## src/rtl/mips16_pkg.sv

```systemverilog
// Shared MIPS16 definitions: datapath widths, opcode values and instruction field positions.
// Used by the decode stage and by the ALU/control blocks downstream.
package mips16_pkg;

  localparam int DATA_W = 16;
  localparam int ADDR_W = 2;
  localparam int NREG   = 4;
  localparam int IMM_W  = 8;

  localparam logic [3:0] OP_ADD  = 4'h0;
  localparam logic [3:0] OP_SUB  = 4'h1;
  localparam logic [3:0] OP_AND  = 4'h2;
  localparam logic [3:0] OP_OR   = 4'h3;
  localparam logic [3:0] OP_SLT  = 4'h4;
  localparam logic [3:0] OP_ADDI = 4'h5;
  localparam logic [3:0] OP_LW   = 4'h6;
  localparam logic [3:0] OP_SW   = 4'h7;
  localparam logic [3:0] OP_BEQ  = 4'h8;
  localparam logic [3:0] OP_BNE  = 4'h9;
  localparam logic [3:0] OP_NOP  = 4'hF;

  localparam int OP_HI  = 15;
  localparam int OP_LO  = 12;
  localparam int RS_HI  = 11;
  localparam int RS_LO  = 10;
  localparam int RT_HI  = 9;
  localparam int RT_LO  = 8;
  localparam int RD_HI  = 7;
  localparam int RD_LO  = 6;
  localparam int IMM_HI = 7;
  localparam int IMM_LO = 0;

  // dest_sel encoding: R-type writes rd, immediate forms write rt
  localparam logic DEST_RD = 1'b0;
  localparam logic DEST_RT = 1'b1;

  function automatic logic [NREG-1:0] onehot(input logic [ADDR_W-1:0] a);
    onehot    = '0;
    onehot[a] = 1'b1;
  endfunction

endpackage

```

## src/rtl/id_decoder.sv

```systemverilog
// Combinational opcode decoder: which source registers are read, whether and where a result
// is written, and the opcode passed on to EX (illegal opcodes collapse to OP_NOP).
module id_decoder
  import mips16_pkg::*;
(
  input  logic [3:0] op,
  output logic       uses_rs,
  output logic       uses_rt,
  output logic       has_dest,
  output logic       dest_sel,
  output logic [3:0] op_out
);

  always_comb begin
    uses_rs  = 1'b0;
    uses_rt  = 1'b0;
    has_dest = 1'b0;
    dest_sel = DEST_RD;
    op_out   = OP_NOP;
    case (op)
      OP_ADD, OP_SUB, OP_AND, OP_OR, OP_SLT: begin
        uses_rs  = 1'b1;
        uses_rt  = 1'b1;
        has_dest = 1'b1;
        dest_sel = DEST_RD;
        op_out   = op;
      end
      OP_ADDI, OP_LW: begin
        uses_rs  = 1'b1;
        has_dest = 1'b1;
        dest_sel = DEST_RT;
        op_out   = op;
      end
      OP_SW, OP_BEQ, OP_BNE: begin
        uses_rs  = 1'b1;
        uses_rt  = 1'b1;
        op_out   = op;
      end
      default: ;
    endcase
  end

endmodule

```

## src/rtl/id_stage.sv

```systemverilog
// Instruction-decode stage: drives regfile read addresses, tracks pending writes per register,
// stalls on RAW/WAW hazards, forwards same-cycle writeback data and holds the ID/EX register.
module id_stage
  import mips16_pkg::*;
(
  input  logic              clock,
  input  logic              reset,
  input  logic              if_valid,
  input  logic [DATA_W-1:0] if_instr,
  output logic              if_ready,
  output logic [ADDR_W-1:0] RR1,
  output logic [ADDR_W-1:0] RR2,
  input  logic [DATA_W-1:0] RD1,
  input  logic [DATA_W-1:0] RD2,
  input  logic              wb_regwrite,
  input  logic [ADDR_W-1:0] wb_wr,
  input  logic [DATA_W-1:0] wb_wd,
  output logic              ex_valid,
  input  logic              ex_ready,
  output logic [3:0]        ex_op,
  output logic [DATA_W-1:0] ex_a,
  output logic [DATA_W-1:0] ex_b,
  output logic [DATA_W-1:0] ex_imm,
  output logic [ADDR_W-1:0] ex_wr,
  output logic              ex_regwrite
);

  // Handshake: a transfer happens on a posedge where valid and ready are both high; a producer
  // holding valid keeps its payload stable until that edge, and ready never depends on a future cycle.

  logic              uses_rs, uses_rt, has_dest, dest_sel;
  logic [3:0]        op_out;
  logic [ADDR_W-1:0] rd, dest;
  logic [NREG-1:0]   busy, clr, busy_eff;
  logic              stall, accept;
  logic [DATA_W-1:0] fwd_a, fwd_b, imm_ext;

  assign RR1 = if_instr[RS_HI:RS_LO];
  assign RR2 = if_instr[RT_HI:RT_LO];
  assign rd  = if_instr[RD_HI:RD_LO];

  id_decoder u_decoder (
    .op       (if_instr[OP_HI:OP_LO]),
    .uses_rs  (uses_rs),
    .uses_rt  (uses_rt),
    .has_dest (has_dest),
    .dest_sel (dest_sel),
    .op_out   (op_out)
  );

  always_comb begin
    dest     = (dest_sel == DEST_RT) ? RR2 : rd;
    // A write landing this cycle retires its pending bit before the hazard check.
    clr      = wb_regwrite ? onehot(wb_wr) : '0;
    busy_eff = busy & ~clr;
    stall    = if_valid & ((uses_rs  & busy_eff[RR1]) |
                           (uses_rt  & busy_eff[RR2]) |
                           (has_dest & busy_eff[dest]));
    if_ready = ~stall & (~ex_valid | ex_ready);
    accept   = if_valid & if_ready;
    fwd_a    = (uses_rs && wb_regwrite && (wb_wr == RR1)) ? wb_wd : RD1;
    fwd_b    = (uses_rt && wb_regwrite && (wb_wr == RR2)) ? wb_wd : RD2;
    imm_ext  = {{(DATA_W-IMM_W){if_instr[IMM_HI]}}, if_instr[IMM_HI:IMM_LO]};
  end

  always_ff @(posedge clock or posedge reset) begin
    if (reset) begin
      busy        <= '0;
      ex_valid    <= 1'b0;
      ex_op       <= OP_NOP;
      ex_a        <= '0;
      ex_b        <= '0;
      ex_imm      <= '0;
      ex_wr       <= '0;
      ex_regwrite <= 1'b0;
    end else begin
      // Set after clear, so a register retired and re-claimed in one cycle stays busy.
      busy <= busy_eff | ((accept && has_dest) ? onehot(dest) : '0);
      if (accept) begin
        ex_valid    <= 1'b1;
        ex_op       <= op_out;
        ex_a        <= fwd_a;
        ex_b        <= fwd_b;
        ex_imm      <= imm_ext;
        ex_wr       <= has_dest ? dest : '0;
        ex_regwrite <= has_dest;
      end else if (ex_ready) begin
        ex_valid <= 1'b0;
      end
    end
  end

endmodule

```

## config.mk

```make
export PLATFORM = ihp-sg13g2
export DESIGN_NAME = id_stage
export DESIGN_NICKNAME = d
export VERILOG_FILES = /design/src/rtl/mips16_pkg.sv /design/src/rtl/id_decoder.sv /design/src/rtl/id_stage.sv
export SDC_FILE = /design/constraint.sdc
export NUM_CORES = 1
export LEC_CHECK = 0
export BUFFER_PORTS_ARGS = -buffer_cell sg13g2_buf_2
export CORE_ASPECT_RATIO = 1.1
export CORE_MARGIN = 18
export CORE_UTILIZATION = 30
export DETAILED_ROUTE_END_ITERATION = 12
export PLACE_DENSITY = 0.62
export RECOVER_POWER = 25
export SLEW_MARGIN = 25
export SYNTH_ARGS = -nofsm -noshare
export SYNTH_HDL_FRONTEND = slang
export SYNTH_SLANG_ARGS = --single-unit
```

## constraint.sdc

```tcl
create_clock -name clock -period 2.15 [get_ports clock]
set_clock_uncertainty 0.15 [all_clocks]
set_input_delay 0.3225 -clock clock [delete_from_list [all_inputs] [get_ports clock]]
set_output_delay 0.3225 -clock clock [all_outputs]
set_load 0.03 [all_outputs]
```

-- After elaboration in Yosys (flattened, before gate mapping)
Cells that the tools add are included.
W data, S select, Z words.
- output and inout bits: 61
- register bits: 52
- word-level logic and storage cells: 75
- eq/ne operators: 11
- $lt $le $gt $ge: 6
- muxes and demuxes: 23
- reductions and logical operators: 13
- bitwise gates (word level): 14
- operators by type and width (operator ; number):
    $mux W16 ; 2
    $eq A4 B3 Y1 const B ; 4
    $lt A2 B3 Y1 const B ; 4
    $mux W4 ; 3
    $mux W1 ; 11
    $reduce_or A10 Y1 ; 1
    $eq A4 B2 Y1 const B ; 2
    $eq A4 B4 Y1 const B ; 2
    $reduce_or A8 Y1 ; 1
    $logic_and A1 B1 Y1 ; 7
    $reduce_or A7 Y1 ; 1
    $and A1 B1 Y1 ; 6
    $bmux W1 S2 ; 3
    $and A4 B4 Y4 ; 1
    $demux W1 S2 ; 2
    $eq A2 B2 Y1 ; 2
    $eq A4 B1 Y1 const B ; 1
    $ge A2 B1 Y1 const B ; 2
    $logic_not A4 Y1 ; 1
    $mux W2 ; 2
    $not A4 Y4 ; 1
    $or A4 B4 Y4 ; 1
    $or A1 B1 Y1 ; 3
    $not A1 Y1 ; 2
    2 further kinds ; 2

-- Depth between registers and ports, before layout
Gate-level depths: netlist of run 1.
- depth after elaboration: 19
- gate-level depth with buffers: 10
- gate-level depth less buffers: 7

-- Cells and area by module
Synthesis of run 1 repeated with hierarchy kept, for this count alone.
- cells, all modules: 242
- area total of the unflattened synthesis: 5174.5 um^2
- modules (own cells, without submodules) (module ; area each (um^2) ; instances ; cells each):
    id_stage ; 5063.8 ; 1 ; 231
    id_decoder ; 110.7 ; 1 ; 11

-- Worst setup path before layout of run 1
Ideal clock, no wire load.
- kind: input port to output port
- from: input port if_instr[14]
- to: output port if_ready
- stages on the path: 7
- path buffers: 1
- path slack: 0.442 ns
- data arrival time: 1.235 ns
- cells stage by stage: buf_8 -> nor2b_1 -> and3_1 -> nor3_1 -> o21ai_1 -> nand4_1 -> a21oi_1
- word-level cells in the longest chain between the ends: 11
- elaborated cells on any way between the ends: 29
- ends and longest elaborated chain (element ; RTL line ; text):
    start, declared ; id_stage.sv:9 ; input logic [DATA_W-1:0] if_instr,
    $eq A4 B3 Y1 ; id_decoder.sv:20 ; case (op)
    $reduce_or A2 Y1 ; - ;
    $mux W1 ; id_decoder.sv:20 ;
    $mux W2 ; id_stage.sv:52 ; dest = (dest_sel == DEST_RT) ? RR2 : rd;
    $bmux W1 S2 ; id_stage.sv:58 ; (has_dest & busy_eff[dest]));
    $mux W1 (not written as such) ; id_stage.sv:58 ;
    $and A1 B1 Y1 ; id_stage.sv:58 ;
    $or A1 B1 Y1 (*) ; id_stage.sv:57 ; (uses_rt & busy_eff[RR2]) |
    $and A1 B1 Y1 (*) ; id_stage.sv:56 ; stall = if_valid & ((uses_rs & busy_eff[RR1]) |
    $not A1 Y1 (*) ; id_stage.sv:59 ; if_ready = ~stall & (~ex_valid | ex_ready);
    $and A1 B1 Y1 (*) ; id_stage.sv:59 ;
    end, declared ; id_stage.sv:10 ; output logic if_ready,
Mark *: on every way between the ends. The rest lies on a longest branch, timed or not. The select of a mux whose other input is x is not followed.

-- Worst setup path after layout of run 1
- from: input port if_instr[13]
- to: output port if_ready
Same word-level chain as after synthesis.

==> run metrics, run 1 <==
status complete, no violations; xor/xnor share of the synthesized area 1.70%; nets 452; fin util 37.3%; routed vias/inst 5.57; n_taps 0; Fin. Hold Viols 0; Placer Congestion 0.506; Vias 2132; Slew HR 90.9%; Slew Limit Fails 0; Layout fillers 1107; Mapped Cells 236; DR WL/cell ~30 um; diode count 0; post-synthesis simple-gate area fraction about 7%; 1st-iter DRT viols 93; share of cells above drive strength 1 a little under two fifths; Critical Path Fanout Max 7; initial antenna violation count 0; post-DP HPWL 9.67 mm; syn nets around 300; cts hold-fix bufs 0; Setup crit end kind output pin; Crit path required time 1680 ps; startpoint types primary input; mux share of post-synthesis cell area 28.8%; Setup Slack @ Placement about 90 ps; # setup viols final 0; Yosys Warn Count 1; Max-Cap Viols 0; First-pass DRT Iterations 4; Fin Setup TNS 0 ps; CTS Buffer Depth 2; Crit path arrival time between 1000 and 1500 ps; RSZ-0062 raised after global routing no; first-pass GRT wire length about 17 mm; Die Wd 161 um; multi-input logic area 2190 sq um; Seq/Total Area, Yosys 49.6%; largest family of logic cells by synthesized area multiplexers; Routed WL ~12 mm; antenna-violating nets left 0; core area 16900 sq um; register area ~2500 sq um; PwrDens between 500 and 600 nW/um^2; I/O pin cnt 132; most common cell after layout, fill and taps aside buf_2; H-tree levels 3; DRC errors left 0; Tightest Pin Transition 229 ps; CTS resizes 0; Tcrit/Tclk final about 90%; peak supply drop approximately 0.0044 V; Sink Count 52; setup bufs post-CTS 0; largest net degree at the start of global routing 9; Final WS setup roughly 210 ps; port buffer count 131; area fraction in compound gates after synthesis under 10%; post-layout min period 1940 ps; Post-Syn Area per Cell ~22 sq um; most frequent cells in the layout buf_2, mux2_1, dfrbpq_1; DIE HEIGHT 173 um; Final Power 3.40 mW; P_leak ~700 nW; max-fanout violation count 0; post-synthesis instance area between 5000 and 6000 sq um; vias in the first global route approximately 2.4k; area grow syn2layout 23.0%; CTS tree done; Total GRT Usage 5.53%; Max Clock Freq approximately 510 MHz; Initial Utilization 30.4%; worst-skew pair later-pin latency 230 ps; Die Area 27800 sq um; CTS buffer count 9; Yosys cell types 28; Clock transition at path regs 50 ps; Crit Path Category primary input to output pin; hold crit path type primary input to flip-flop; FP Rows 36; Root Buffer buf_4; number of synthesized register bits 52; grt ovf 0
[layer usage]
metal | up-vias | global-route usage [%] | wire length (um)
Metal3 | 15 | 9.15 | 5170
Metal5 | - | 0 | 0
Metal2 | 967 | 13.5 | 6240
Metal4 | 0 | 0 | 126
Metal1 | 1150 | - | -
[report_power, final]
part	total (mW)	internal (mW)	switching, mW
clock network	0.367	0.160	0.207
logic	1.17	0.503	0.664
registers	1.87	1.76	0.111
total	3.40	2.42	0.982
[synth_stat cells, drive strengths merged]
| library cell | count | share of area [%] |
|---|---|---|
| nand4 | 2 | 0.42 |
| o21ai | 15 | 2.6 |
| nor3 | 5 | 1.0 |
| xnor2 | 4 | 1.1 |
| and3 | 1 | 0.25 |
| dfrbpq | 52 | 50 |
| buf | 22 | 6.9 |
| nand2 | 8 | 1.1 |
| mux2 | 81 | 29 |
| a221oi | 1 | 0.28 |
| nor2 | 4 | 0.64 |
| nand3 | 6 | 1.1 |
| xor2 | 2 | 0.57 |
| nand2b | 6 | 1.2 |
| nor2b | 3 | 0.53 |
| and2 | 3 | 0.53 |
| inv | 9 | 0.95 |
| or2 | 1 | 0.21 |
| a21o | 3 | 0.74 |
| a21oi | 8 | 1.4 |
[layout make-up]
type | instances | share of cell area, %
Clock buffer | 9 | 2.07
Multi-Input combinational cell | 153 | 34.6
Inverter | 9 | 0.775
Sequential cell | 52 | 40.3
Timing Repair Buffer | 156 | 21.9
Clock inverter | 4 | 0.345
[stage by stage]
step | std cells | hold slack [ps] | area [sq um]
6_report | 383 | 129 | 6320
5_1_grt | 383 | 95.1 | 6320
4_1_cts | 383 | 107 | 6340
3_5_place_dp | 370 | 159 | 6190
3_3_place_gp | 370 | 158 | 6190
2_1_floorplan | 236 | 144 | 5140
[path summary, 6_finish.rpt]
kind | from | to | cells after the start | slack (ps)
min | if_instr[1] | ex_imm[1]$_DFFE_PP0P_ | 2 | 130
max in group asynchronous | reset | ex_imm[4]$_DFFE_PP0P_ | 4 | 1050
min reg2reg | ex_wr[1]$_DFFE_PP0P_ | ex_wr[1]$_DFFE_PP0P_ | 1 | 170
max reg2reg | busy[1]$_DFF_PP0_ | ex_b[1]$_DFFE_PP0P_ | 9 | 510
min in group asynchronous | reset | ex_b[0]$_DFFE_PP0P_ | 2 | 270
max | if_instr[13] | if_ready | 8 | 210
[logic make-up after synthesis]
| family | Yosys count |
|---|---|
| multiplexers | 81 |
| flip-flops | 52 |
| AND/OR/NAND/NOR | 39 |
| buffers and inverters | 31 |
| AO/OA/AOI/OAI | 27 |
| XOR/XNOR | 6 |
[worst max-delay path: stages]
cell     delay [ps]
buf_2           100
xnor2_1         120
o21ai_1         200
a21oi_1         110
o21ai_1         100
nand4_1         220
a21oi_1         150
buf_2           150
[flip-flops by register name, indices dropped and copies added (netlist names)]
signal       cells
busy             4
ex_imm           8
ex_valid         1
ex_wr            2
ex_a            16
ex_b            16
ex_op            4
ex_regwrite      1
Power figures use the tool's default switching activity.
==> run 2, diff against run 1 <==
--- a/config.mk
+++ b/config.mk
@@ -10,7 +10,8 @@
 export CORE_MARGIN = 18
 export CORE_UTILIZATION = 30
 export DETAILED_ROUTE_END_ITERATION = 12
-export PLACE_DENSITY = 0.62
+export MAX_ROUTING_LAYER = Metal4
+export PLACE_DENSITY_LB_ADDON = 0.1
 export RECOVER_POWER = 25
 export SLEW_MARGIN = 25
 export SYNTH_ARGS = -nofsm -noshare
==> run 2 against run 1 <==
Against the previous run: maximum frequency grew 1.2%; flip-flop and latch count stayed put; die area is the same; sequential share of layout area down 0.21 points; cell count rose by 0.26%; largest cell class unchanged; register-to-register slack barely moved; critical endpoint unchanged; core utilization increased by 0.19 points; sequential power is essentially flat.
==> run metrics, run 2 (synthesized netlist as in run 1, its figures left out) <==
post-DP HPWL 9.84 mm (+1.8%); Crit path arrival time 1450 ps (-20 ps); worst setup path endpoint if_ready; register area 2550 sq um (unchanged); Critical Path Fanout Max 7 (unchanged); PwrDens 540 nW/um^2 (+0.32%); # setup viols final 0 (unchanged); Die Area 27800 sq um (unchanged); Crit path largest cell delay 210 ps (about the same); n_taps 0 (unchanged); Slowest-stage cell, CP xor2_1; fin util 37.5% (+0.19 points); Clock transition at path regs 50 ps (about the same); CTS Buffer Depth 2 (unchanged); core area 16900 sq um (unchanged); Placed Area 6200 sq um (+0.23%); Max Clock Freq 521 MHz (+1.2%); share of cells above drive strength 1 40.9% (+2.8 points); CP startpoint if_instr[13]; Worst path most repeated cell buf_2; RSZ-0062 raised after global routing no; clock share of power 10.8% (about the same); Final WS setup 230 ps (+22.7 ps); CTS buffer count 9 (unchanged); peak supply drop 0.00455 V (+2.3%); Root Buffer buf_4; max-fanout violation count 0 (unchanged); most frequent cells in the layout buf_2, mux2_1, dfrbpq_1; Seq pwr share 54.6% (-0.3 points); hold_ws 124 ps (-4.59 ps); port buffer count 131 (unchanged); placed insts 371 (+0.27%); I/O pin cnt 132 (unchanged); Reg2Reg Depth 9 (unchanged); multi-input logic area 2190 sq um (unchanged); capturing point of the worst reg2reg path ex_a[8]$_DFFE_PP0P_; Setup crit end kind output pin; hold crit path type primary input to flip-flop; CP Cell Sequence buf_2 -> xor2_1 -> and3_1 -> nor3_1 -> o21ai_1 -> nand4_1 -> buf_1 -> a21oi_1 -> buf_2; P_leak 693 nW (-0.31%); reg2reg setup slack 500 ps (about the same); FP Rows 36 (unchanged); post-layout min period 1920 ps (-22.7 ps); Tcrit/Tclk final 89.3% (-1.1 points); first-pass GRT wire length 17.7 mm (+4.8%); most common cell after layout, fill and taps aside buf_2; CTS resizes 0 (unchanged); Final Power 3.43 mW (+0.84%); startpoint types primary input; initial antenna violation count 0 (unchanged); Hold Crit Start if_instr[0]; status complete, no violations; setup bufs post-CTS 0 (unchanged); Sink Count 52 (unchanged); Die Wd 161 um (unchanged); worst-skew pair later-pin latency 230 ps (about the same); nets 453 (+0.22%); antenna-violating nets left 0 (unchanged); H-tree levels 3 (unchanged); diode count 0 (unchanged); Post-Layout Cell Count 384 (+0.26%); CTS tree done; switching fraction of total power 28.9% (+0.078 points); largest net degree at the start of global routing 9 (unchanged); Fin Setup TNS 0 ps (unchanged); cts hold-fix bufs 0 (unchanged); Placer Congestion 0.667 (+32%); routed vias/inst 5.62 (+1.0%); Crit path required time 1680 ps (about the same); Tightest Pin Transition 240 ps (+10.3 ps); Routed WL 11.9 mm (+3.1%); grt ovf 0 (unchanged); area grow syn2layout 23.6%; Psw 0.993 mW (+1.1%); Comb power frac 34.6% (+0.3 points); Layout fillers 1106 (-0.090%); Total GRT Usage 7.99% (+2.5 points); biggest registers after layout ex_a: 16 flops, ex_b: 16 flops, ex_imm: 8 flops; 1st-iter DRT viols 87 (-6.5%); Slew Limit Fails 0 (unchanged); Crit Path Category primary input to output pin; Slew HR 90.4% (-0.41 points); Initial Utilization 30.4% (unchanged); Fin. Hold Viols 0 (unchanged); Internal 2.44 mW (+0.73%); Final Instance Area 6350 sq um (+0.52%); vias in the first global route 2386 (+1.2%); Setup Slack @ Placement 109 ps (+16.7 ps); DRC errors left 0 (unchanged); Vias 2159 (+1.3%); DIE HEIGHT 173 um (unchanged); First-pass DRT Iterations 3 (-1); Worst R2R Start busy[3]$_DFF_PP0_; Max-Cap Viols 0 (unchanged); DR WL/cell 31.0 um (+2.8%)
==> run 2: area by class of cell <==
class,count,area share [%]
Clock inverter,4,0.343
Timing Repair Buffer,157,22.3
Multi-Input combinational cell,153,34.4
Inverter,9,0.771
Sequential cell,52,40.1
Clock buffer,9,2.06
==> run 2: power groups by stage <==
stage                     logic (mW)  clock network (mW)  registers (mW)
after floorplan                0.546                   0            2.16
after global placement          1.21                   0            1.90
after detailed placement        1.21                   0            1.90
after CTS                       1.21               0.386            1.88
after global routing            1.27               0.422            1.91
final                           1.19               0.372            1.87
==> run 2: worst min path at each step <==
| stage | depth (start not counted) | slack [ps] | to |
|---|---|---|---|
| 3_5_place_dp | 1 | 160 | ex_b[4]$_DFFE_PP0P_ |
| 5_1_grt | 2 | 80 | ex_imm[0]$_DFFE_PP0P_ |
| 4_1_cts | 2 | 110 | ex_imm[0]$_DFFE_PP0P_ |
| 6_report | 2 | 120 | ex_imm[0]$_DFFE_PP0P_ |
| 3_3_place_gp | 1 | 160 | ex_a[6]$_DFFE_PP0P_ |
| 2_1_floorplan | 2 | 140 | busy[1]$_DFF_PP0_ |
==> run 2: worst max-delay path, delay by kind of cell <==
kind / cells / cell delay (ps)
compound gates: 2 / 180
xor+xnor: 1 / 210
buf+inv: 3 / 340
simple gates: 3 / 400
==> run 2: per-layer routing <==
metal / track usage, % / wire [um] / part of all wire, %
Metal2: 14.4 / 6540 / 55
Metal3: 9.24 / 5340 / 45
Metal4: 0 / 11 / 0.093
Metal5: - / 0 / 0
==> run 3, diff against run 2 <==
--- a/config.mk
+++ b/config.mk
@@ -5,11 +5,11 @@
 export SDC_FILE = /design/constraint.sdc
 export NUM_CORES = 1
 export LEC_CHECK = 0
-export BUFFER_PORTS_ARGS = -buffer_cell sg13g2_buf_2
 export CORE_ASPECT_RATIO = 1.1
-export CORE_MARGIN = 18
+export CORE_MARGIN = 24
 export CORE_UTILIZATION = 30
 export DETAILED_ROUTE_END_ITERATION = 12
+export DONT_BUFFER_PORTS = 1
 export MAX_ROUTING_LAYER = Metal4
 export PLACE_DENSITY_LB_ADDON = 0.1
 export RECOVER_POWER = 25
==> run 3 against run 2 <==
Against the previous run: non-clock buffer count is 131 lower; sequential share of layout area grew 9.4 points; critical path depth down 1; flip-flop and latch count unchanged; via count decreased by 21%; setup slack better by 77 ps; cell count decreased by 34%; register-to-register slack improved by 50 ps; count of clock-buffer cells in the layout is the same; clock power is 1% higher; global-route usage shrank 1.2 points; routed wire length decreased by 2.6%; critical path type unchanged.
==> run metrics, run 3 (synthesized netlist as in run 1, its figures left out) <==
status complete, no violations; max layer used Metal4; DRT Metal2 WL 5.92 mm (-9.5%); Crit Path Category primary input to output pin; CTS Buffer Depth 2 (unchanged); startpoint types primary input; largest net degree at the start of global routing 10 (+1); Setup crit end kind output pin; Clock transition at path regs 50 ps (about the same); DR WL/cell 45.8 um (+48%); Crit path largest cell delay 200 ps (about the same); max-fanout violation count 0 (unchanged); Crit path required time 1680 ps (about the same); Critical Path Fanout Max 7 (unchanged); nets 322 (-29%); Max-Cap Viols 0 (unchanged); # setup viols final 0 (unchanged); Tightest Pin Transition 498 ps (+258 ps); CP Cell Sequence xnor2_1 -> o21ai_1 -> a21oi_1 -> o21ai_1 -> nand4_1 -> buf_1 -> a21oi_1 -> buf_1; FP Rows 35 (-2.8%); vias in the first global route 1942 (-19%); CTS buffer count 9 (unchanged); Fin Setup TNS 0 ps (unchanged); 1st-iter DRT viols 100 (+15%); Comb power frac 17.0% (-18 points); H-tree levels 3 (unchanged); Fin. Hold Viols 0 (unchanged); Crit path arrival time 1370 ps (-80 ps); CTS tree done; Root Buffer buf_4; first-pass GRT wire length 16.4 mm (-7.5%); Seq pwr share 70.9% (+16 points); Sink Count 52 (unchanged); Die Area 32000 sq um (+15%); Vias 1696 (-21%); Placer Congestion 0.633 (-5.2%); routed length on Metal3 5.62 mm (+5.3%); grt ovf 0 (unchanged); port buffer count 0 (-100%); routed vias/inst 6.70 (+19%); Metal4 wire length 49 um (+350%); Initial Utilization 31.2% (+0.87 points); Routed WL 11.6 mm (-2.6%); I/O pin cnt 132 (unchanged); diode count 0 (unchanged); DRC errors left 0 (unchanged); Final Power 3.12 mW (-9.1%); Layout fillers 1062 (-4.0%); switching fraction of total power 29.2% (+0.25 points); post-layout min period 1840 ps (-76.7 ps); worst path buffer plus inverter count 2 (-1); clock share of power 12.1% (+1.3 points); Tcrit/Tclk final 85.8% (-3.6 points); DIE HEIGHT 185 um (+6.9%); most common cell after layout, fill and taps aside mux2_1; CTS resizes 0 (unchanged); Internal 2.21 mW (-9.4%); core area 16400 sq um (-2.8%); n_taps 0 (unchanged); cts hold-fix bufs 0 (unchanged); initial antenna violation count 0 (unchanged); biggest registers after layout ex_a: 16 flops, ex_b: 16 flops, ex_imm: 8 flops; family with the most delay on the worst path compound AO/OA/AOI/OAI gates; antenna-violating nets left 0 (unchanged); hold crit path type primary input to flip-flop; Total GRT Usage 6.82% (-1.2 points); Slowest-stage cell, CP o21ai_1; Max Clock Freq 542 MHz (+4.2%); share of cells above drive strength 1 11.5% (-29 points); hold_ws 61.5 ps (-62.9 ps); Psw 0.910 mW (-8.3%); Slew HR 80.2% (-10 points); PwrDens 607 nW/um^2 (+12%); setup bufs post-CTS 0 (unchanged); peak supply drop 0.00392 V (-14%); RSZ-0062 raised after global routing no; First-pass DRT Iterations 4 (+1); post-DP HPWL 9.69 mm (-1.6%); Die Wd 173 um (+7.5%); Slew Limit Fails 0 (unchanged); worst-skew pair later-pin latency 230 ps (about the same); area grow syn2layout 0.106%; P_leak 732 nW (+5.7%); most frequent cells in the layout mux2_1, dfrbpq_1, buf_1
[run 3: final timing paths]
path	slack (ps)	cells past startpoint	to	startpoint
setup / recovery	310	8	if_ready	if_instr[13]
hold reg to reg	170	1	ex_op[1]$_DFFE_PP1P_	ex_op[1]$_DFFE_PP1P_
hold / removal	60	1	ex_imm[2]$_DFFE_PP0P_	if_instr[2]
max in group asynchronous	1160	3	ex_op[1]$_DFFE_PP1P_	reset
min in group asynchronous	120	1	ex_b[15]$_DFFE_PP0P_	reset
setup reg to reg	550	9	ex_a[8]$_DFFE_PP0P_	busy[1]$_DFF_PP0_
[run 3: area by class of cell]
class	instances	area (sq um)	share of cell area (%)
Clock inverter	4	21.8	0.423
Timing Repair Buffer	26	207	4.02
Clock buffer	9	131	2.54
Sequential cell	52	2550	49.5
Inverter	9	49.0	0.953
Multi-Input combinational cell	153	2190	42.5
[run 3: power by group through the flow]
| stage | combinational [mW] | clock, mW | sequential (mW) |
|---|---|---|---|
| after CTS | 0.543 | 0.396 | 2.24 |
| after global routing | 0.586 | 0.431 | 2.26 |
| after detailed placement | 0.545 | 0 | 2.25 |
| final | 0.532 | 0.377 | 2.21 |
| after floorplan | 0.546 | 0 | 2.16 |
| after global placement | 0.540 | 0 | 2.26 |
[run 3: per-layer routing]
layer	vias up	global-route usage [%]
Metal4	0	0.0140
Metal2	791	11.7
Metal1	895	-
Metal5	-	-
Metal3	10	8.37
[run 3: through the flow]
step                      cell area (sq um)  utilization [%]  cells  setup WS (ps)
after floorplan                        5140                -    236            442
after global placement                 4990             30.3    240            220
after detailed placement               4990             30.3    240            192
after CTS                              5140             31.3    253            303
after global routing                   5140             31.3    253            181
final                                  5140             31.3    253            306
